`config.mk`:
```
export PLATFORM = ihp-sg13g2
export DESIGN_NAME = tdc_interval_counter_mc
export DESIGN_NICKNAME = d
export VERILOG_FILES = /design/src/rtl/tdc_interval_counter_mc.sv
export SDC_FILE = /design/constraint.sdc
export NUM_CORES = 1
export LEC_CHECK = 0
export ABC_AREA = 1
export BUFFER_PORTS_ARGS = -buffer_cell sg13g2_buf_1
export CAP_MARGIN = 0
export CORE_UTILIZATION = 65
export CTS_CLUSTER_SIZE = 8
export DETAILED_ROUTE_END_ITERATION = 10
export GPL_ROUTABILITY_DRIVEN = 0
export HOLD_SLACK_MARGIN = 0.02
export PLACE_DENSITY = 0.92
export SYNTH_ARGS = -nofsm -noshare
export SYNTH_HDL_FRONTEND = slang
export SYNTH_SLANG_ARGS = --single-unit
```
`constraint.sdc`:
```
create_clock -name clk -period 3.35 [get_ports clk]
set_input_delay 0.1675 -clock clk [delete_from_list [all_inputs] [get_ports clk]]
set_output_delay 0.1675 -clock clk [all_outputs]
set_load 0.02 [all_outputs]
```
`src/rtl/tdc_interval_counter_mc.sv`:
```
// Multi-channel coarse TDC interval counter. A shared start edge arms every channel,
// and per-channel stop edges end the interval. Results merge round-robin into one valid/ready stream.
module tdc_interval_counter_mc #(
   parameter int N_CH  = 4,
   parameter int CNT_W = 12,
   parameter int CH_W  = (N_CH > 1) ? $clog2(N_CH) : 1
) (
   input  logic             clk,
   input  logic             rst,
   input  logic             en,
   input  logic [1:0]       edge_sel,
   input  logic             ref_in,
   input  logic [N_CH-1:0]  sig_in,
   input  logic             clr_err,
   output logic             out_valid,
   input  logic             out_ready,
   output logic [CH_W-1:0]  out_ch,
   output logic [CNT_W-1:0] out_time,
   output logic             out_ovf,
   output logic [N_CH-1:0]  busy,
   output logic [N_CH-1:0]  drop_err,
   output logic [N_CH-1:0]  lost_err
);

   typedef enum logic {IDLE = 1'b0, COUNTING = 1'b1} ch_state_e;

   localparam logic [CNT_W-1:0] CNT_MAX = {CNT_W{1'b1}};
   localparam logic [CNT_W-1:0] CNT_ONE = CNT_W'(1);

   logic                        ref_in_q;
   logic [N_CH-1:0]             sig_in_q;
   ch_state_e                   state_q [N_CH];
   ch_state_e                   state_d [N_CH];
   logic [N_CH-1:0][CNT_W-1:0]  cnt_q, cnt_d;
   logic [N_CH-1:0]             pend_q, pend_d;
   logic [N_CH-1:0][CNT_W-1:0]  pend_time_q, pend_time_d;
   logic [N_CH-1:0]             pend_ovf_q, pend_ovf_d;
   logic                        out_valid_q, out_valid_d;
   logic [CH_W-1:0]             out_ch_q, out_ch_d;
   logic [CNT_W-1:0]            out_time_q, out_time_d;
   logic                        out_ovf_q, out_ovf_d;
   logic [CH_W-1:0]             rr_ptr_q, rr_ptr_d;
   logic [N_CH-1:0]             drop_err_q, drop_err_d;
   logic [N_CH-1:0]             lost_err_q, lost_err_d;

   logic                        start_edge;
   logic [N_CH-1:0]             stop_edge;
   logic [N_CH-1:0]             cap_vld;
   logic [N_CH-1:0]             cap_ovf;
   logic [N_CH-1:0]             lost_set;
   logic [N_CH-1:0]             drop_set;
   logic                        out_load;
   logic                        grant_vld;
   logic [CH_W-1:0]             grant_idx;

   function automatic logic qual_edge(input logic x, input logic x_prev, input logic [1:0] sel);
      case (sel)
         2'd0:    return x & ~x_prev;
         2'd1:    return ~x & x_prev;
         default: return x ^ x_prev;
      endcase
   endfunction

   function automatic logic [CH_W-1:0] rr_index(input logic [CH_W-1:0] base, input int k);
      return CH_W'((int'(base) + k) % N_CH);
   endfunction

   always_comb begin
      // NOTE: every signal is given a default before any branch, so no path can infer a latch.
      start_edge = qual_edge(ref_in, ref_in_q, edge_sel);
      stop_edge  = '0;
      for (int i = 0; i < N_CH; i++) begin
         stop_edge[i] = qual_edge(sig_in[i], sig_in_q[i], edge_sel);
      end
   end

   // Per-channel interval FSM; stop edges in IDLE are ignored.
   always_comb begin
      state_d  = state_q;
      cnt_d    = cnt_q;
      cap_vld  = '0;
      cap_ovf  = '0;
      lost_set = '0;
      for (int i = 0; i < N_CH; i++) begin
         if (!en) begin
            state_d[i] = IDLE;
         end else if (state_q[i] == IDLE) begin
            if (start_edge) begin
               state_d[i] = COUNTING;
               cnt_d[i]   = CNT_ONE;
            end
         end else if (stop_edge[i]) begin
            cap_vld[i] = 1'b1;
            if (start_edge) begin
               cnt_d[i] = CNT_ONE;
            end else begin
               state_d[i] = IDLE;
            end
         end else if (start_edge) begin
            lost_set[i] = 1'b1;
            cnt_d[i]    = CNT_ONE;
         end else if (cnt_q[i] == CNT_MAX) begin
            cap_vld[i]  = 1'b1;
            cap_ovf[i]  = 1'b1;
            state_d[i]  = IDLE;
         end else begin
            cnt_d[i] = cnt_q[i] + CNT_ONE;
         end
      end
   end

   always_comb begin
      grant_vld = 1'b0;
      grant_idx = '0;
      for (int k = 0; k < N_CH; k++) begin
         if (!grant_vld && pend_q[rr_index(rr_ptr_q, k)]) begin
            grant_vld = 1'b1;
            grant_idx = rr_index(rr_ptr_q, k);
         end
      end
   end

   // Grant clears the slot first, so a capture into the granted channel lands instead of dropping.
   always_comb begin
      out_load    = ~out_valid_q | out_ready;
      out_valid_d = out_valid_q;
      out_ch_d    = out_ch_q;
      out_time_d  = out_time_q;
      out_ovf_d   = out_ovf_q;
      rr_ptr_d    = rr_ptr_q;
      pend_d      = pend_q;
      pend_time_d = pend_time_q;
      pend_ovf_d  = pend_ovf_q;
      drop_set    = '0;
      if (out_load) begin
         out_valid_d = grant_vld;
         if (grant_vld) begin
            out_ch_d          = grant_idx;
            out_time_d        = pend_time_q[grant_idx];
            out_ovf_d         = pend_ovf_q[grant_idx];
            pend_d[grant_idx] = 1'b0;
            rr_ptr_d          = (grant_idx == CH_W'(N_CH - 1)) ? '0 : grant_idx + CH_W'(1);
         end
      end
      for (int i = 0; i < N_CH; i++) begin
         if (cap_vld[i]) begin
            if (pend_d[i]) begin
               drop_set[i] = 1'b1;
            end else begin
               pend_d[i]      = 1'b1;
               pend_time_d[i] = cnt_q[i];
               pend_ovf_d[i]  = cap_ovf[i];
            end
         end
      end
      drop_err_d = (drop_err_q & ~{N_CH{clr_err}}) | drop_set;
      lost_err_d = (lost_err_q & ~{N_CH{clr_err}}) | lost_set;
   end

   always_ff @(posedge clk) begin
      // NOTE: sequential state uses non-blocking assignments only, so every flop samples pre-edge values.
      if (rst) begin
         ref_in_q    <= 1'b0;
         sig_in_q    <= '0;
         pend_q      <= '0;
         out_valid_q <= 1'b0;
         out_ch_q    <= '0;
         out_time_q  <= '0;
         out_ovf_q   <= 1'b0;
         rr_ptr_q    <= '0;
         drop_err_q  <= '0;
         lost_err_q  <= '0;
         for (int i = 0; i < N_CH; i++) begin
            state_q[i] <= IDLE;
         end
      end else begin
         ref_in_q    <= ref_in;
         sig_in_q    <= sig_in;
         pend_q      <= pend_d;
         out_valid_q <= out_valid_d;
         out_ch_q    <= out_ch_d;
         out_time_q  <= out_time_d;
         out_ovf_q   <= out_ovf_d;
         rr_ptr_q    <= rr_ptr_d;
         drop_err_q  <= drop_err_d;
         lost_err_q  <= lost_err_d;
         for (int i = 0; i < N_CH; i++) begin
            state_q[i] <= state_d[i];
         end
      end
   end

   // NOTE: count and slot data are only read when state/pend qualify them, so they carry no reset.
   always_ff @(posedge clk) begin
      cnt_q       <= cnt_d;
      pend_time_q <= pend_time_d;
      pend_ovf_q  <= pend_ovf_d;
   end

   always_comb begin
      busy = '0;
      for (int i = 0; i < N_CH; i++) begin
         busy[i] = (state_q[i] == COUNTING);
      end
   end

   assign out_valid = out_valid_q;
   assign out_ch    = out_ch_q;
   assign out_time  = out_time_q;
   assign out_ovf   = out_ovf_q;
   assign drop_err  = drop_err_q;
   assign lost_err  = lost_err_q;

endmodule
```
`ihp-sg13g2_excerpts/config.mk`:
```
# Some lines of ihp-sg13g2/config.mk
# The design's config.mk overrides what is set with ?=.
export DONT_USE_CELLS += \
sg13g2_lgcp_1 \
sg13g2_sighold \
sg13g2_slgcp_1 \
sg13g2_dfrbp_2
export CORE_MARGIN ?= 17.5
export PLACE_DENSITY ?= 0.65
export MIN_ROUTING_LAYER    ?= Metal2
export MAX_ROUTING_LAYER    ?= Metal5
```
`ihp-sg13g2_excerpts/tech.lef`:
```
# Some lines of ihp-sg13g2/lef/sg13g2_tech.lef
LAYER Metal1
  TYPE ROUTING ;
  DIRECTION HORIZONTAL ;
  PITCH 0.42 ;
  WIDTH 0.16 ;
END Metal1
LAYER Metal2
  TYPE ROUTING ;
  DIRECTION VERTICAL ;
  PITCH 0.48 ;
  WIDTH 0.20 ;
END Metal2
LAYER Metal3
  TYPE ROUTING ;
  DIRECTION HORIZONTAL ;
  PITCH 0.42 ;
  WIDTH 0.20 ;
END Metal3
LAYER Metal4
  TYPE ROUTING ;
  DIRECTION VERTICAL ;
  PITCH 0.48 ;
  WIDTH 0.20 ;
END Metal4
LAYER Metal5
  TYPE ROUTING ;
  DIRECTION HORIZONTAL ;
  PITCH 0.42 ;
  WIDTH 0.20 ;
END Metal5
# Some lines of ihp-sg13g2/lef/sg13g2_stdcell.lef
SITE CoreSite
  CLASS CORE ;
  SIZE 0.48 BY 3.78 ;
END CoreSite
```
`ihp-sg13g2_excerpts/setRC.tcl`:
```
# Some lines of ihp-sg13g2/setRC.tcl
# Resistance in kohm and capacitance in pF, per um of wire. Final timing uses extracted values instead.
set_layer_rc -layer Metal2 -resistance 2.53519E-03 -capacitance 1.69121E-04
set_layer_rc -layer Metal3 -resistance 1.54329E-03 -capacitance 1.82832E-04
set_layer_rc -layer Metal4 -resistance 6.31424E-04 -capacitance 1.66454E-04
set_layer_rc -layer Metal5 -resistance 6.84051E-04 -capacitance 8.57431E-05
set_wire_rc -signal -resistance 2.07259E-03 -capacitance 1.73072E-04
set_wire_rc -clock -resistance 2.48603E-03 -capacitance 1.44812E-04
```
`ihp-sg13g2_excerpts/cells.lib`:
```
/* Excerpt of the cell library that the flow read, with its values unchanged. It holds, for a
   selection of cell families, the type with the most instances after synthesis of run 1. It also
   covers part of the worst setup path after layout of run 1. Some of that path's arcs have their
   delay table, in full. The other tables are samples, cut to their first index points. Everything
   else is left out. */
/* ihp-sg13g2/lib/sg13g2_stdcell_typ_1p20V_25C.lib */
library (sg13g2_stdcell_typ_1p20V_25C) {
  delay_model : table_lookup;
  capacitive_load_unit (1,pf);
  leakage_power_unit : "1pW";
  time_unit : "1ns";
  voltage_unit : "1V";
  nom_temperature : 25;
  nom_voltage : 1.2;
  operating_conditions (sg13g2_stdcell_typ_1p20V_25C) {
    process : 1;
    temperature : 25;
    voltage : 1.2;
  }
  lu_table_template (TIMING_DELAY_7x7ds1) {
    variable_1 : input_net_transition;
    variable_2 : total_output_net_capacitance;
  }
  power_lut_template (passive_POWER_7x1ds1) {
    variable_1 : input_transition_time;
  }
  cell (sg13g2_dfrbpq_1) {
    area : 48.9888;
    cell_leakage_power : 510.516;
    pin (Q) {
      direction : "output";
      function : "IQ";
    }
    pin (CLK) {
      direction : "input";
      capacitance : 0.00276968;
      internal_power () {
        rise_power (passive_POWER_7x1ds1) {
          index_1 ("0.0186, 0.0966");
          values ( \
            "0.0110468, 0.0106605" \
          );
        }
      }
    }
    pin (D) {
      direction : "input";
      capacitance : 0.00141962;
    }
    pin (RESET_B) {
      direction : "input";
      capacitance : 0.00508666;
    }
    ff (IQ,IQN) {
      clear : "RESET_B'";
      clocked_on : "CLK";
      next_state : "D";
    }
  }
  cell (sg13g2_inv_1) {
    area : 5.4432;
    cell_leakage_power : 63.0032;
    pin (Y) {
      direction : "output";
      function : "!(A)";
    }
    pin (A) {
      direction : "input";
      capacitance : 0.00286745;
    }
  }
  cell (sg13g2_nand2_1) {
    area : 7.2576;
    cell_leakage_power : 81.2456;
    pin (Y) {
      direction : "output";
      function : "!(A*B)";
      timing () {
        related_pin : "A";
        timing_sense : negative_unate;
        timing_type : combinational;
        cell_fall (TIMING_DELAY_7x7ds1) {
          index_1 ("0.0186, 0.0966, 0.174, 0.3294, 0.6408, 1.263, 2.5074");
          index_2 ("0.001, 0.0234, 0.039, 0.0648, 0.108, 0.18, 0.3");
          values ( \
            "0.0301493, 0.124142, 0.187883, 0.29313, 0.469409, 0.762919, 1.25192", \
            "0.0529312, 0.165599, 0.230177, 0.335584, 0.511926, 0.805905, 1.2946", \
            "0.0657727, 0.201198, 0.27019, 0.377409, 0.55381, 0.84744, 1.33675", \
            "0.083334, 0.257155, 0.338092, 0.455491, 0.636576, 0.930417, 1.41947", \
            "0.108238, 0.339725, 0.442995, 0.58445, 0.789091, 1.09727, 1.58804", \
            "0.142924, 0.458353, 0.594399, 0.778627, 1.03151, 1.38982, 1.91688", \
            "0.191579, 0.617376, 0.80621, 1.05328, 1.38733, 1.84044, 2.47157" \
          );
        }
      }
    }
    pin (A) {
      direction : "input";
      capacitance : 0.00288593;
    }
    pin (B) {
      direction : "input";
      capacitance : 0.00297812;
    }
  }
  cell (sg13g2_nor2_1) {
    area : 7.2576;
    cell_leakage_power : 82.9235;
    pin (Y) {
      direction : "output";
      function : "!(A+B)";
    }
    pin (A) {
      direction : "input";
      capacitance : 0.00304068;
    }
    pin (B) {
      direction : "input";
      capacitance : 0.00291906;
    }
  }
  cell (sg13g2_nor3_1) {
    area : 9.072;
    pin (Y) {
      direction : "output";
      function : "!(A+B+C)";
      timing () {
        related_pin : "C";
        timing_sense : negative_unate;
        timing_type : combinational;
        cell_rise (TIMING_DELAY_7x7ds1) {
          index_1 ("0.0186, 0.0966, 0.174, 0.3294, 0.6408, 1.263, 2.5074");
          index_2 ("0.001, 0.0234, 0.039, 0.0648, 0.108, 0.18, 0.3");
          values ( \
            "0.05497, 0.255903, 0.392517, 0.618077, 0.995398, 1.62475, 2.67217", \
            "0.079928, 0.28532, 0.42247, 0.648649, 1.02742, 1.6559, 2.70405", \
            "0.0963977, 0.315647, 0.452484, 0.678887, 1.0568, 1.68655, 2.73439", \
            "0.11943, 0.375461, 0.516709, 0.74326, 1.12112, 1.75048, 2.79877", \
            "0.152682, 0.473243, 0.633798, 0.873176, 1.25466, 1.88333, 2.93113", \
            "0.200094, 0.611651, 0.809913, 1.09075, 1.50509, 2.14683, 3.19143", \
            "0.268871, 0.802406, 1.05985, 1.41127, 1.91209, 2.6306, 3.7215" \
          );
        }
      }
    }
    pin (A) {
      direction : "input";
      capacitance : 0.00301098;
    }
    pin (B) {
      direction : "input";
      capacitance : 0.00302226;
    }
    pin (C) {
      direction : "input";
      capacitance : 0.00289876;
    }
  }
}
```
== Word-level counts from Yosys, hierarchy flattened ==
Index checks and enable logic that the tools add are counted.

* Logic and storage cells: 226
* Register bits after elaboration: 139
* Output and inout port bits: 28
* Input port bits: 12

* $lt $le $gt $ge: 6
* Bitwise operators: 43
* Add/sub/neg operators: 8
* Muxes and demuxes: 111
* Reductions and logical operators: 22
* Equal/unequal tests: 10

{| class="wikitable"
|+ Operators by type and width
! operator !! count
|-
| two-way mux 12 bit || 21
|-
| two-way mux 1 bit || 71
|-
| adder 12 x 1 -> 12 bit, second input constant || 4
|-
| equality test 12 bit, second input constant || 4
|-
| binary-select mux 12 bit (select 2 bit) || 1
|-
| NOT 1 bit || 20
|-
| AND reduction 2 bit || 9
|-
| inequality test 4 bit, second input constant || 4
|-
| < comparator 2 x 3 -> 1 bit, second input constant || 5
|-
| AND 4 bit || 3
|-
| OR reduction 3 bit || 4
|-
| AND 1 bit || 10
|-
| binary-select mux 1 bit (select 2 bit) || 5
|-
| two-way mux 2 bit || 5
|-
| one-hot mux 1 bit (2 select lines) || 5
|-
| two-way mux 4 bit || 2
|-
| NOT 4 bit || 2
|-
| bitwise OR 4 bit || 2
|-
| bitwise XOR 1 bit || 5
|-
| adder 2 x 1 -> 2 bit, second input constant || 2
|-
| adder 2 bit, second input constant || 2
|-
| logical AND 1 bit || 4
|-
| zero test 1 bit || 3
|-
| demux 1 bit (select 2 bit) || 1
|-
| 6 further kinds || 6
|}

== Longest topological paths before layout ==
Gate-level depths: netlist of run 1.

* Depth in word-level cells: 23
* Mapped depth: 18
* Gate-level depth less buffers: 15

== Worst setup path after synthesis of run 1 ==
OpenSTA, ideal clock, no wires.

* Path type: reg2reg
* Start: register rr_ptr_q[0]
* End: register pend_time_q[19] in the netlist's numbering
* Path buffers: 4
* Stages on the path, launching flop included: 15
* Setup time: 0.118 ns
* Clock period less this slack: 1.424 ns
* Path slack: 1.926 ns
* Required time: 3.232 ns
* Arrival time: 1.306 ns
* Path through: dfrbpq_1 > buf_8 > xnor2_1 > nor2_2 > o21ai_1 > nand3_1 > buf_4 > nor2_2 > buf_8 > nand2_2 > nand2_2 > nand2_2 > buf_8 > nand2_2 > nand2_2

* Longest elaborated chain between the ends: 22
* Elaborated cells on any way between the ends: 36
* Those cells by class: add/sub: 3; order compare: 2; mux: 20; bitwise: 3; reduce/logical: 8

{| class="wikitable"
|+ RTL lines
! element !! line !! text
|-
| start: declaration || 42 || <nowiki>logic [CH_W-1:0] rr_ptr_q, rr_ptr_d;</nowiki>
|-
| start signal: assignment || 184 || <nowiki>rr_ptr_q <= rr_ptr_d;</nowiki>
|-
| branches (longest 18 deep; another with < comparator 2 x 3 -> 1 bit) || n/a ||
|-
| two-way mux 4 bit (*) || 137 || <nowiki>if (grant_vld) begin</nowiki>
|-
| two-way mux 4 bit (*) || 135 || <nowiki>if (out_load) begin</nowiki>
|-
| NOT 1 bit (no line) (*) || n/a ||
|-
| AND reduction 2 bit (no line) (*) || n/a ||
|-
| end signal: assignment || 196 || <nowiki>pend_time_q <= pend_time_d;</nowiki>
|-
| end: declaration || 36 || <nowiki>logic [N_CH-1:0][CNT_W-1:0] pend_time_q, pend_time_d;</nowiki>
|}

Every way passes the cells marked *. The select of a mux whose other input is x is not followed.
A chain may end at the register's enable or synchronous reset.

== Worst setup path in the final report of run 1 ==
* Start: register rr_ptr_q[0]
* End: register out_time_q[9] (netlist: out_time[9])

* Longest elaborated chain between the ends: 14
* Elaborated cells on any way between the ends: 28
* Those cells by class: add/sub: 3; mux: 18; reduce/logical: 7

{| class="wikitable"
|+ RTL lines
! element !! line !! text
|-
| branches (longest 14 deep; another with adder 2 x 1 -> 2 bit) || n/a ||
|-
| end signal: assignment || 182 || <nowiki>out_time_q <= out_time_d;</nowiki>
|-
| end: declaration || 40 || <nowiki>logic [CNT_W-1:0] out_time_q, out_time_d;</nowiki>
|}

Parallel ways; which one is timed is not known. The select of a mux whose other input is x is not followed.

== The excerpt's cells in the synthesized netlist of run 1 ==
{| class="wikitable"
|+ Cells by type
! cell type !! count !! total area (um2)
|-
| nand2_1 || 202 || 1466.0
|-
| dfrbpq_1 || 139 || 6809.4
|-
| nor2_1 || 84 || 609.6
|-
| inv_1 || 74 || 402.8
|-
| nor3_1 || 34 || 308.4
|-
| types not in the excerpt (25) || 349 || 3412.6
|-
| total || 882 || 13008.9
|}

== Cell delays on the worst setup path of the routed design of run 1 ==
Extracted parasitics: loads include the wires, and delays are computed at the effective capacitance, not at the whole load.

* Path type: reg2reg
* Clock arrival at the launching flip-flop: 0.3637 ns

{| class="wikitable"
|+ Arc by arc
! cell type !! timing arc !! transitions !! input wire delay (ns) !! input slew (ns) !! fanout !! load capacitance (pF) !! arc delay (ns) !! output arrival (ns)
|-
| dfrbpq_1 || CLK -> Q || rise -> rise || 0.0000 || 0.0221 || 6 || 0.0307 || 0.2434 || 0.6071
|-
| buf_1 || A -> X || rise -> rise || 0.0001 || 0.1298 || 7 || 0.0302 || 0.1774 || 0.7846
|-
| inv_2 || A -> Y || rise -> fall || 0.0004 || 0.1294 || 7 || 0.0287 || 0.0943 || 0.8793
|-
| nand2_1 || A -> Y || fall -> rise || 0.0003 || 0.0728 || 2 || 0.0102 || 0.0696 || 0.9493
|-
| nand2_2 || A -> Y || rise -> fall || 0.0001 || 0.0636 || 3 || 0.0141 || 0.0720 || 1.0214
|-
| inv_1 || A -> Y || fall -> rise || 0.0001 || 0.0587 || 1 || 0.0035 || 0.0391 || 1.0605
|-
| nand2_1 || A -> Y || rise -> fall || 0.0000 || 0.0300 || 3 || 0.0121 || 0.0814 || 1.1419
|-
| nor2_1 || B -> Y || fall -> rise || 0.0002 || 0.0810 || 1 || 0.0058 || 0.0841 || 1.2262
|-
| nand2_1 || A -> Y || rise -> fall || 0.0001 || 0.0740 || 1 || 0.0060 || 0.0704 || 1.2967
|-
| nand3_1 || A -> Y || fall -> rise || 0.0001 || 0.0537 || 1 || 0.0047 || 0.0483 || 1.3451
|-
| nand2_1 || A -> Y || rise -> fall || 0.0000 || 0.0484 || 6 || 0.0302 || 0.1675 || 1.5126
|-
| buf_1 || A -> X || fall -> fall || 0.0007 || 0.1782 || 8 || 0.0343 || 0.1884 || 1.7018
|-
| buf_1 || A -> X || fall -> fall || 0.0006 || 0.1130 || 7 || 0.0258 || 0.1519 || 1.8543
|-
| buf_1 || A -> X || fall -> fall || 0.0003 || 0.0865 || 8 || 0.0347 || 0.1629 || 2.0175
|-
| nand3_1 || A -> Y || fall -> rise || 0.0003 || 0.1130 || 1 || 0.0037 || 0.0624 || 2.0802
|-
| nand2_1 || B -> Y || rise -> fall || 0.0000 || 0.0509 || 1 || 0.0044 || 0.0603 || 2.1405
|-
| nor3_1 || C -> Y || fall -> rise || 0.0000 || 0.0400 || 1 || 0.0131 || 0.1708 || 2.3114
|-
| nor2b_1 || A -> Y || rise -> fall || 0.0003 || 0.1953 || 1 || 0.0057 || 0.0785 || 2.3902
|}

* Arrival time: 2.3903 ns
* Required time: 3.5925 ns
* Path slack: 1.2022 ns

==> run_results.csv, run 1 <==
group,metric,value,unit
die,row_count,37,
yosys,syn_area,13010,um^2
placed_design,port_buffers,39,
critical_path,start_kind,"flop",
hold_path,hold_path_class,"in2reg",
yosys,yosys.area_share.simple,0.3378,
clocking,clk_pin_slew,0.02,ns
critical_path,crit_required,3.59,ns
routing,drt_pass1_iterations,5,
clocking,cts_root_buf,"buf_8",
routing,wl_metal2,14080,um
timing,drv_fanout,1,
global_route,grt_pass1_vias,6592,
layout,finalInstanceArea,15820,um^2
routing,metal4_length,2480,um
power_and_ir_drop,power.leakage,355.9,nW
layout,nNetsFinal,1131,
timing,fin_skew,0.01099,ns
layout,drive_above_1_share,0.08333,
critical_path,cp.arrival,2.39,ns
yosys,synthXorXnorAreaFrac,0.003347,
routing,wirelength,28140,um
die,tap_cells,0,
layout,flow.area_growth_from_synthesis,21.60,%
clocking,h-tree-depth,5,
outcome,status,"complete, but fails checks",
critical_path,end_kind,"flop",
yosys,synth_area_per_cell,14.75,um^2
clocking,clk_latency,0.37,ns
clocking,cts_made_buffers,49,
global_route,overflow,0,
clocking,cts_setup_buffers,0,
timing,finalHoldViolCount,0,
die,die-height,176.5,um
timing,fin_crit,2.148,ns
routing,route.metal3.wl,11540,um
yosys,yosysWarnings,1,
global_route,antenna_found_initial,0,
global_route,grt_first_pass_wirelength,44390,um
clocking,cts_buffer_depth,3,
yosys,synth.ff_latch_count,139,
yosys,seq_area_frac_synth,0.5234,
die,fp.dieArea,31140,um^2
timing,finalSetupViolations,0,
routing,detail_route.vias_per_cell,6.101,
yosys,synth_comb_area_leader,"simple AND/OR/NAND/NOR gates",
power_and_ir_drop,ir_drop,4867,uV
power_and_ir_drop,powerDensity,295.0,nW/um^2
die,core_area,19740,um^2
clocking,ctsResizeCount,0,
placed_design,place_area,14170,um^2
timing,max_slew.worst_pin.slew,0.3577,ns
global_route,grt_use_total,0.1234,
timing,rsz0062_at_grt,"no",
yosys,ys_types,30,
yosys,synthCells,882,
timing,slew-limit-headroom,0.8573,
routing,antenna_left,0,
timing,max_freq,465.6,MHz
clocking,postCtsHoldBufs,5,
yosys,synth-compound-area-share,0.06790,
routing,drc,0,
routing,dr.first_iter.drc_count,572,
die,die_w,176.5,um
critical_path,path_class,"reg2reg",
routing,wire_per_inst,24.95,um
die,initial_core_util,0.6591,
critical_path,crit_fanout,8,
yosys,synthMuxAreaShare,0,
global_route,grt_max_degree,17,
clocking,cts.sinks,139,
outcome,violations,"fanout limit",
timing,drv_slew,0,
layout,antenna_cells,0,
routing,vias,6882,
placed_design,dp_hpwl,18410,um
clocking,cts_tree,"done",
die,ios,40,
flow_run,drv_cap,0,
timing,period_share,0.6411,
timing,fin_tns_setup,0,ns
[synthesized netlist by cell type]
cell type	instances	area share
a21o_1	2	0.0020
nor2b_1	27	0.019
buf_8	4	0.0073
and2_1	9	0.0063
a22oi_1	8	0.0067
a21oi_1	57	0.040
nand4_1	5	0.0042
xor2_1	1	0.0011
buf_4	9	0.010
a221oi_1	2	0.0022
and3_1	3	0.0029
nor2_2	5	0.0042
nor3_2	2	0.0025
o21ai_1	20	0.014
tiehi	1	0.00056
xnor2_1	2	0.0022
buf_1	17	0.0095
nor2_1	84	0.047
inv_1	74	0.031
dfrbpq_1	139	0.52
nor4_1	4	0.0033
nand2_2	31	0.026
nand2b_1	8	0.0056
nand2_1	202	0.11
buf_2	10	0.0070
nand3b_1	2	0.0020
a21oi_2	3	0.0033
inv_2	4	0.0022
nor3_1	34	0.024
nand3_1	113	0.079
[final timing paths]
| kind | startpoint | end | slack (ns) | depth (start not counted) |
|---|---|---|---|---|
| worst max-delay path | rr_ptr_q[0]$_SDFFE_PP0P_ | out_time[9]$_SDFFE_PP0P_ | 1.20 | 17 |
| worst min-delay path | rst | out_time[1]$_SDFFE_PP0P_ | 0.13 | 3 |
| worst max register to register | rr_ptr_q[0]$_SDFFE_PP0P_ | out_time[9]$_SDFFE_PP0P_ | 1.20 | 17 |
| worst min register to register | pend_time_q[14]$_DFFE_PP_ | pend_time_q[14]$_DFFE_PP_ | 0.29 | 2 |
[cells in the final DEF, fill, tap and decap left out, drive strengths merged]
cell and instances:
xnor2 2, tiehi 139, nand2 233, nand2b 8, nand3 113, o21ai 20
nor2b 27, and2 9, dfrbpq 139, a21oi 60, and3 3, nand3b 2
a21o 2, inv 89, nor3 36, dlygate4sd3 5, a22oi 8, nor2 89
buf 132, xor2 1, a221oi 2, nand4 5, nor4 4
[logic make-up after synthesis]
kind of cell | count (synthesis)
DFF | 139
and+or+nand+nor | 529
buffers and inverters | 118
AOI/OAI and AO/OA | 92
other | 1
xor gates and xnor gates | 3
[critical path: stages (launching register included)]
cell and delay, ns:
dfrbpq_1 0.24, buf_1 0.18, inv_2 0.09, nand2_1 0.07, nand2_2 0.07, inv_1 0.04
nand2_1 0.08, nor2_1 0.08, nand2_1 0.07, nand3_1 0.05, nand2_1 0.17, buf_1 0.19
buf_1 0.15, buf_1 0.16, nand3_1 0.06, nand2_1 0.06, nor3_1 0.17, nor2b_1 0.08
[flip-flops by register name, indices dropped and copies added, names as in the netlist]
register	count
ref_in_q	1
out_time	12
drop_err	4
busy	4
rr_ptr_q	2
cnt_q	48
out_ch	2
lost_err	4
out_ovf	1
out_valid	1
pend_q	4
sig_in_q	4
pend_time_q	48
pend_ovf_q	4
[where the power goes]
part           internal (W)  total (W)  switching [W]
Clock               0.00142    0.00205       0.000622
Combinational     0.0000713   0.000235       0.000163
Sequential          0.00235    0.00239      0.0000399
[per-layer routing]
metal	track usage	share of wire	vias to the layer above
Metal1	-	-	3322
Metal2	0.3234	0.50	3128
Metal3	0.1778	0.41	422
Metal4	0.009738	0.088	10
Metal5	0	0.0012	-
[area by class of cell]
cell class,count,area (um^2)
clock buffer,49,1504
clock inverter,11,59.88
fill,736,3917
inverter,78,431.8
multi-input combinational,624,5322
sequential,139,6809
tie,139,1009
timing repair buffer,88,684.0
[metrics by stage]
step / cells / worst slack (ns) / power (W) / hold slack (ns) / util
5_1_grt: 1128 / 0.9386 / 0.004773 / 0.1041 / 0.8015
4_1_cts: 1128 / 1.239 / 0.004653 / 0.1033 / 0.8015
2_1_floorplan: 1020 / 1.926 / 0.002555 / 0.2591 / -
3_3_place_gp: 1063 / 1.417 / 0.002604 / 0.2755 / 0.7181
6_report: 1128 / 1.202 / 0.004666 / 0.1270 / 0.8015
3_5_place_dp: 1063 / 1.329 / 0.002613 / 0.2764 / 0.7181
Note: power is estimated with default switching activity, not from simulation.
==> run 2: changes to the inputs <==
--- a/config.mk
+++ b/config.mk
@@ -8,12 +8,12 @@
 export ABC_AREA = 1
 export BUFFER_PORTS_ARGS = -buffer_cell sg13g2_buf_1
 export CAP_MARGIN = 0
-export CORE_UTILIZATION = 65
+export CORE_UTILIZATION = 55
 export CTS_CLUSTER_SIZE = 8
 export DETAILED_ROUTE_END_ITERATION = 10
 export GPL_ROUTABILITY_DRIVEN = 0
 export HOLD_SLACK_MARGIN = 0.02
-export PLACE_DENSITY = 0.92
+export PLACE_DENSITY = 0.83
 export SYNTH_ARGS = -nofsm -noshare
 export SYNTH_HDL_FRONTEND = slang
 export SYNTH_SLANG_ARGS = --single-unit
==> constraint.sdc (replaced) <==
create_clock -name clk -period 1.8 [get_ports clk]
set_input_delay 0.09 -clock clk [delete_from_list [all_inputs] [get_ports clk]]
set_output_delay 0.09 -clock clk [all_outputs]
set_load 0.02 [all_outputs]
==> run 2 against run 1 <==
  * The run still ends with fanout limit unresolved
  * Final cell count increased by 2.9%
  * Via count is 8.4% lower
  * Flip-flop and latch count is the same
  * Largest power group unchanged
  * Critical endpoint is now pend_time_q[38]$_DFFE_PP_
==> run_results.csv, run 2 (synthesized netlist as in run 1, its figures left out) <==
group,metric,value,unit
outcome,status,"complete, but fails checks",
outcome,violations,"fanout limit",
critical_path,path_delay_family,"simple AND/OR/NAND/NOR gates",
critical_path,rr_startpoint,"rr_ptr_q[0]$_SDFFE_PP0P_",
die,tap_cells,0,
routing,drc,0,
clocking,h-tree-depth,5,
power_and_ir_drop,p_switching,0.001484,W
layout,drive_above_1_share,0.09819,
power_and_ir_drop,p_sw_frac,0.1715,
layout,antenna_cells,0,
layout,multi_input_area,5340,um^2
layout,fin_cells,1161,
routing,wire_per_inst,21.29,um
layout,nNetsFinal,1164,
timing,finalHoldViolCount,0,
critical_path,r2r_end,"pend_time_q[38]$_DFFE_PP_",
flow_run,drv_cap,0,
die,core_area,23150,um^2
layout,final-seq-area,6811,um^2
critical_path,end_kind,"flop",
hold_path,min_path_cells,3,
power_and_ir_drop,powerDensity,535.7,nW/um^2
critical_path,start_kind,"flop",
timing,slew-limit-headroom,0.8669,
die,row_count,40,
die,fp.dieArea,35640,um^2
critical_path,crit_slowest_cell,"dfrbpq_2",
routing,drt_pass1_iterations,4,
global_route,grt_use_total,0.09439,
clocking,clk_latency,0.37,ns
clocking,cts_root_buf,"buf_8",
die,die_w,188.8,um
placed_design,port_buffers,39,
critical_path,cp.arrival,1.89,ns
critical_path,cp.depth,15,
timing,drv_fanout,1,
critical_path,critPathBufInv,3,
die,ios,40,
critical_path,crit_fanout,7,
clocking,clk_pin_slew,0.02,ns
layout,flow.area_growth_from_synthesis,24.16,%
power_and_ir_drop,p_comb_frac,0.052,
routing,dr.first_iter.drc_count,312,
timing,finalSetupViolations,0,
die,die-height,188.8,um
power_and_ir_drop,cell_internal_pwr,0.007169,W
placed_design,dp.cells,1078,
critical_path,slowest_delay,0.21,ns
global_route,grt_pass1_vias,6231,
routing,vias,6304,
timing,max_freq,608.2,MHz
routing,antenna_left,0,
layout,finalInstanceArea,16150,um^2
timing,fin_skew,0.005985,ns
power_and_ir_drop,p_total,0.008653,W
global_route,overflow,0,
layout,layout_common_cells,"nand2_1 (200), tiehi (139), dfrbpq_1 (138)",
layout,mostFrequentLayoutCell,"nand2_1",
critical_path,rrSetupSlack,0.16,ns
global_route,grt_first_pass_wirelength,39150,um
clocking,cts.sinks,139,
power_and_ir_drop,ir_drop,6104,uV
clocking,cts_buffer_depth,3,
power_and_ir_drop,power.leakage,525.5,nW
critical_path,crit_required,2.04,ns
global_route,antenna_found_initial,0,
die,initial_core_util,0.5619,
hold_path,hold_path_class,"in2reg",
clocking,cts_tree,"done",
timing,holdWs,0.09210,ns
clocking,cts_made_buffers,49,
hold_path,holdPathEnd,"out_valid$_SDFFE_PP0P_",
hold_path,min_from,"out_ready",
critical_path,reg2reg_depth,15,
power_and_ir_drop,pwr-share-seq,0.513,
timing,fin_crit,1.644,ns
timing,period_share,0.9134,
critical_path,path_class,"reg2reg",
layout,final_util,0.6976,
power_and_ir_drop,p_clk_frac,0.436,
timing,max_slew.worst_pin.slew,0.3337,ns
global_route,grt_max_degree,17,
routing,wirelength,24710,um
critical_path,worstPathCellList,"inv_2, nand2_1, nand2_2, inv_1, nand2_1, nor2_1, nand2_1, nand3_1, nand2_2, nor2_2, nand2_2, nand2_2, buf_2, nand3_1, nand2_1",
layout,fillers,1110,
timing,drv_slew,0,
routing,detail_route.vias_per_cell,5.430,
placed_design,dp_hpwl,18500,um
placed_design,place_area,14300,um^2
==> run 2: cell count changes in the layout (fill, tap and decap cells not counted), moves of 2 or more <==
cell     change
nand2_1      -2
nand2_2      +2
buf_4        +4
buf_2       +10
buf_1       +17
==> run 2: worst max-delay path by stage <==
| stage | slack (ns) | endpoint | from |
|---|---|---|---|
| after floorplan | 0.38 | pend_time_q[19]$_DFFE_PP_ | rr_ptr_q[0]$_SDFFE_PP0P_ |
| after global placement | 0.13 | pend_time_q[10]$_DFFE_PP_ | rr_ptr_q[0]$_SDFFE_PP0P_ |
| after detailed placement | 0.02 | pend_time_q[0]$_DFFE_PP_ | rr_ptr_q[0]$_SDFFE_PP0P_ |
| after CTS | 0.03 | pend_time_q[0]$_DFFE_PP_ | rr_ptr_q[0]$_SDFFE_PP0P_ |
| after global routing | -0.06 | pend_time_q[32]$_DFFE_PP_ | rr_ptr_q[0]$_SDFFE_PP0P_ |
| final | 0.16 | pend_time_q[38]$_DFFE_PP_ | rr_ptr_q[0]$_SDFFE_PP0P_ |
==> run 2: final cells by class <==
| class | count | share of cell area |
|---|---|---|
| flip-flops and latches | 139 | 0.4217 |
| repair buffers | 121 | 0.06167 |
| multi-input cells | 624 | 0.3306 |
| inverters | 78 | 0.02674 |
| clock inverters | 11 | 0.003707 |
| tie cells | 139 | 0.06246 |
| clock buffers | 49 | 0.09313 |
==> run 2: power by group through the flow <==
stage	Combinational, W	Sequential [W]	Clock (W)
floorplan	0.000299	0.00446	0
global placement	0.000398	0.00447	0
detailed placement	0.000409	0.00447	0
CTS	0.000424	0.00444	0.00379
global route	0.000498	0.00445	0.00396
finish	0.000446	0.00444	0.00377
==> run 2: metrics by stage <==
step,TNS [ns],setup WS [ns]
finish,0,0.1558
global route,-0.8562,-0.05550
CTS,0,0.03425
detailed placement,0,0.02103
global placement,0,0.1339
floorplan,0,0.3756
==> run 2: metal layers <==
| layer | wire length, um | track usage | part of all wire | vias to the layer above |
|---|---|---|---|---|
| Metal1 | - | - | - | 3387 |
| Metal2 | 12800 | 0.2363 | 0.52 | 2766 |
| Metal3 | 10810 | 0.1495 | 0.44 | 148 |
| Metal4 | 1076 | 0.001503 | 0.044 | 3 |
| Metal5 | 24 | 0 | 0.00097 | - |
==> run 2: repair_timing <==
item | 4_1_cts | 5_1_grt
gates resized for setup | 1 | 16
setup buffers | 1 | 16
pin swaps | 0 | 5
gates cloned | 0 | 0
setup endpoints to repair | 2 | 64
endpoints found under the hold margin | 7 | 0
hold buffers | 6 | 0
==> run 2: worst reg2reg max path, stage delays in order (launching register included) <==
cell,delay (ns)
dfrbpq_2,0.21
inv_2,0.07
nand2_1,0.07
nand2_2,0.07
inv_1,0.05
nand2_1,0.10
nor2_1,0.09
nand2_1,0.06
nand3_1,0.06
nand2_2,0.13
nor2_2,0.12
nand2_2,0.10
nand2_2,0.08
buf_2,0.12
nand3_1,0.12
nand2_1,0.07
==> run 3: changes to the inputs <==
--- a/config.mk
+++ b/config.mk
@@ -5,15 +5,15 @@
 export SDC_FILE = /design/constraint.sdc
 export NUM_CORES = 1
 export LEC_CHECK = 0
-export ABC_AREA = 1
 export BUFFER_PORTS_ARGS = -buffer_cell sg13g2_buf_1
 export CAP_MARGIN = 0
-export CORE_UTILIZATION = 55
+export CORE_MARGIN = 18
+export CORE_UTILIZATION = 54
 export CTS_CLUSTER_SIZE = 8
 export DETAILED_ROUTE_END_ITERATION = 10
 export GPL_ROUTABILITY_DRIVEN = 0
 export HOLD_SLACK_MARGIN = 0.02
-export PLACE_DENSITY = 0.83
+export PLACE_DENSITY = 0.82
 export SYNTH_ARGS = -nofsm -noshare
 export SYNTH_HDL_FRONTEND = slang
 export SYNTH_SLANG_ARGS = --single-unit
==> run 3 against run 2 <==
  * The flow still finishes with violations (fanout limit)
  * Clock skew grew 0.0015 ns
  * Flip-flop and latch count is the same
  * Synthesized cell count shrank 24%
  * Non-clock buffer count shrank 34
==> run_results.csv, run 3 <==
group,metric,value,unit
outcome,status,"complete, but fails checks",
outcome,violations,"fanout limit",
clocking,h-tree-depth,5,
critical_path,start_kind,"flop",
yosys,synthMuxAreaShare,0.09410,
timing,finalSetupViolations,0,
clocking,cts_root_buf,"buf_8",
critical_path,end_kind,"flop",
die,initial_core_util,0.5456,
critical_path,cp.arrival,1.90,ns
timing,max_slew.worst_pin.slew,0.4815,ns
yosys,seq_area_frac_synth,0.5425,
critical_path,crit_required,2.04,ns
yosys,synthMostInstantiatedCell,"dfrbpq_1",
die,fp.dieArea,35520,um^2
global_route,grt_use_total,0.09033,
global_route,grt_first_pass_wirelength,36810,um
yosys,synth_commonest_cells,"dfrbpq_1 (139), mux2_1 (63), nor2_1 (53)",
die,die_w,188.5,um
yosys,synth-compound-area-share,0.09857,
layout,drive_above_1_share,0.06923,
routing,wire_per_inst,25.67,um
yosys,ys_types,37,
yosys,synth_area_per_cell,18.73,um^2
placed_design,place_worst_setup_slack,0.08501,ns
clocking,cts_made_buffers,49,
global_route,overflow,0,
timing,drv_slew,0,
yosys,synth_top_area_frac,0.5425,
critical_path,crit_fanout,8,
placed_design,dp_hpwl,17240,um
die,tap_cells,0,
yosys,synth.ff_latch_count,139,
clocking,cts_tree,"done",
timing,fin_crit,1.666,ns
die,die-height,188.5,um
timing,fin_tns_setup,0,ns
timing,max_freq,600.3,MHz
die,ios,40,
layout,fin_cells,910,
yosys,yosysWarnings,1,
yosys,synth_comb_area_leader,"simple AND/OR/NAND/NOR gates",
hold_path,min_from,"en",
timing,fin_skew,0.007493,ns
layout,nNetsFinal,913,
routing,vias,5343,
yosys,synthXorXnorAreaFrac,0.03932,
global_route,grt_pass1_vias,5456,
layout,flow.area_growth_from_synthesis,22.55,%
die,core_area,23010,um^2
placed_design,dp.cells,839,
placed_design,port_buffers,39,
yosys,yosys.area_share.simple,0.1703,
critical_path,crit_path_start,"ref_in_q$_SDFF_PP0_",
routing,antenna_left,0,
yosys,syn_area,12550,um^2
clocking,cts_buffer_depth,3,
routing,drc,0,
layout,antenna_cells,0,
power_and_ir_drop,ir_drop,15490,uV
routing,wirelength,23360,um
flow_run,drv_cap,0,
timing,finalHoldViolCount,0,
timing,period_share,0.9255,
yosys,synthCells,670,
yosys,synth.top_cells.by_area,"dfrbpq_1 (54%), mux2_1 (9.1%), a221oi_1 (3.5%)",
clocking,clk_pin_slew,0.03,ns
timing,layout_setup_ws,0.1340,ns
yosys,yosys.area.top_type,"dfrbpq_1",
timing,rsz0062_at_grt,"no",
timing,drv_fanout,1,
power_and_ir_drop,powerDensity,561.2,nW/um^2
routing,detail_route.vias_per_cell,5.871,
critical_path,path_class,"reg2reg",
power_and_ir_drop,power.leakage,581.6,nW
clocking,cts.sinks,139,
routing,drt_pass1_iterations,4,
global_route,grt_max_degree,17,
hold_path,hold_path_class,"in2reg",
global_route,antenna_found_initial,0,
clocking,clk_latency,0.37,ns
timing,slew-limit-headroom,0.8080,
layout,layout_common_cells,"dfrbpq_1 (139), tiehi (139), buf_1 (72)",
yosys,synthFlopType,"dfrbpq_1",
critical_path,rr_startpoint,"ref_in_q$_SDFF_PP0_",
timing,holdWs,0.07664,ns
die,row_count,40,
routing,dr.first_iter.drc_count,310,
## run 3: cell types whose count changed in the layout (fill, tap and decap cells not counted), sizes merged, moves of 20 or more
cell	delta
nand3	-89
mux2	+63
a221oi	+28
nor3	-20
a21oi	-21
nand2	-190
buf	-37
nor2	-35
inv	-40
## run 3: kinds of logic after synthesis
| kind of cell | Yosys count |
|---|---|
| buffers and inverters | 83 |
| muxes | 64 |
| AOI/OAI and AO/OA | 113 |
| xor gates and xnor gates | 34 |
| and+or+nand+nor | 236 |
| other | 1 |
| DFF | 139 |
## run 3: per-stage QoR
step                      utilization  power [W]  instance area [um^2]
after floorplan                     -   0.004764                 13550
after global placement         0.5935   0.004863                 13660
after detailed placement       0.5935   0.004873                 13660
after CTS                      0.6679   0.008639                 15370
after global routing           0.6686   0.008864                 15380
final                          0.6686   0.008633                 15380
## run 3: final cells by class
class / instances / area (um^2)
Clock buffer: 49 / 1504
Multi-Input combinational cell: 447 / 5049
Sequential cell: 139 / 6809
Tie cell: 139 / 1009
Fill cell: 1031 / 7624
Clock inverter: 11 / 59.88
Inverter: 38 / 206.8
Timing Repair Buffer: 87 / 743.9
## run 3: final timing paths
kind                                  to  slack (ns)  cells after the start
setup reg to reg     cnt_q[16]$_DFFE_PP_        0.13                      8
hold reg to reg   out_ch[0]$_SDFFE_PP0P_        0.30                      2
hold / removal        cnt_q[1]$_DFFE_PP_        0.08                      4
setup / recovery     cnt_q[16]$_DFFE_PP_        0.13                      8
## run 3: metal layers
layer | track usage | wire length [um]
Metal5 | 0 | 0
Metal4 | 0.005012 | 1003
Metal3 | 0.1422 | 10310
Metal2 | 0.2242 | 12040
## run 3: repair_timing
action	4_1_cts	5_1_grt
hold endpoints to repair	9	0
setup buffers	0	2
resized for setup	0	0
hold buffers	9	0
endpoints found under the setup margin	0	5
## run 3: worst max-delay path, stage by stage (launching register included)
cell      delay [ns]
dfrbpq_1        0.20
xor2_1          0.15
a21o_1          0.25
buf_1           0.17
buf_1           0.19
nor2_1          0.14
buf_1           0.18
buf_1           0.13
nor3_1          0.11
## run 3: power by group
group	internal (W)	switching [W]	total [W]
sequential	0.00439	0.000102	0.00449
combinational	0.000157	0.000224	0.000381
clock	0.00265	0.00111	0.00376
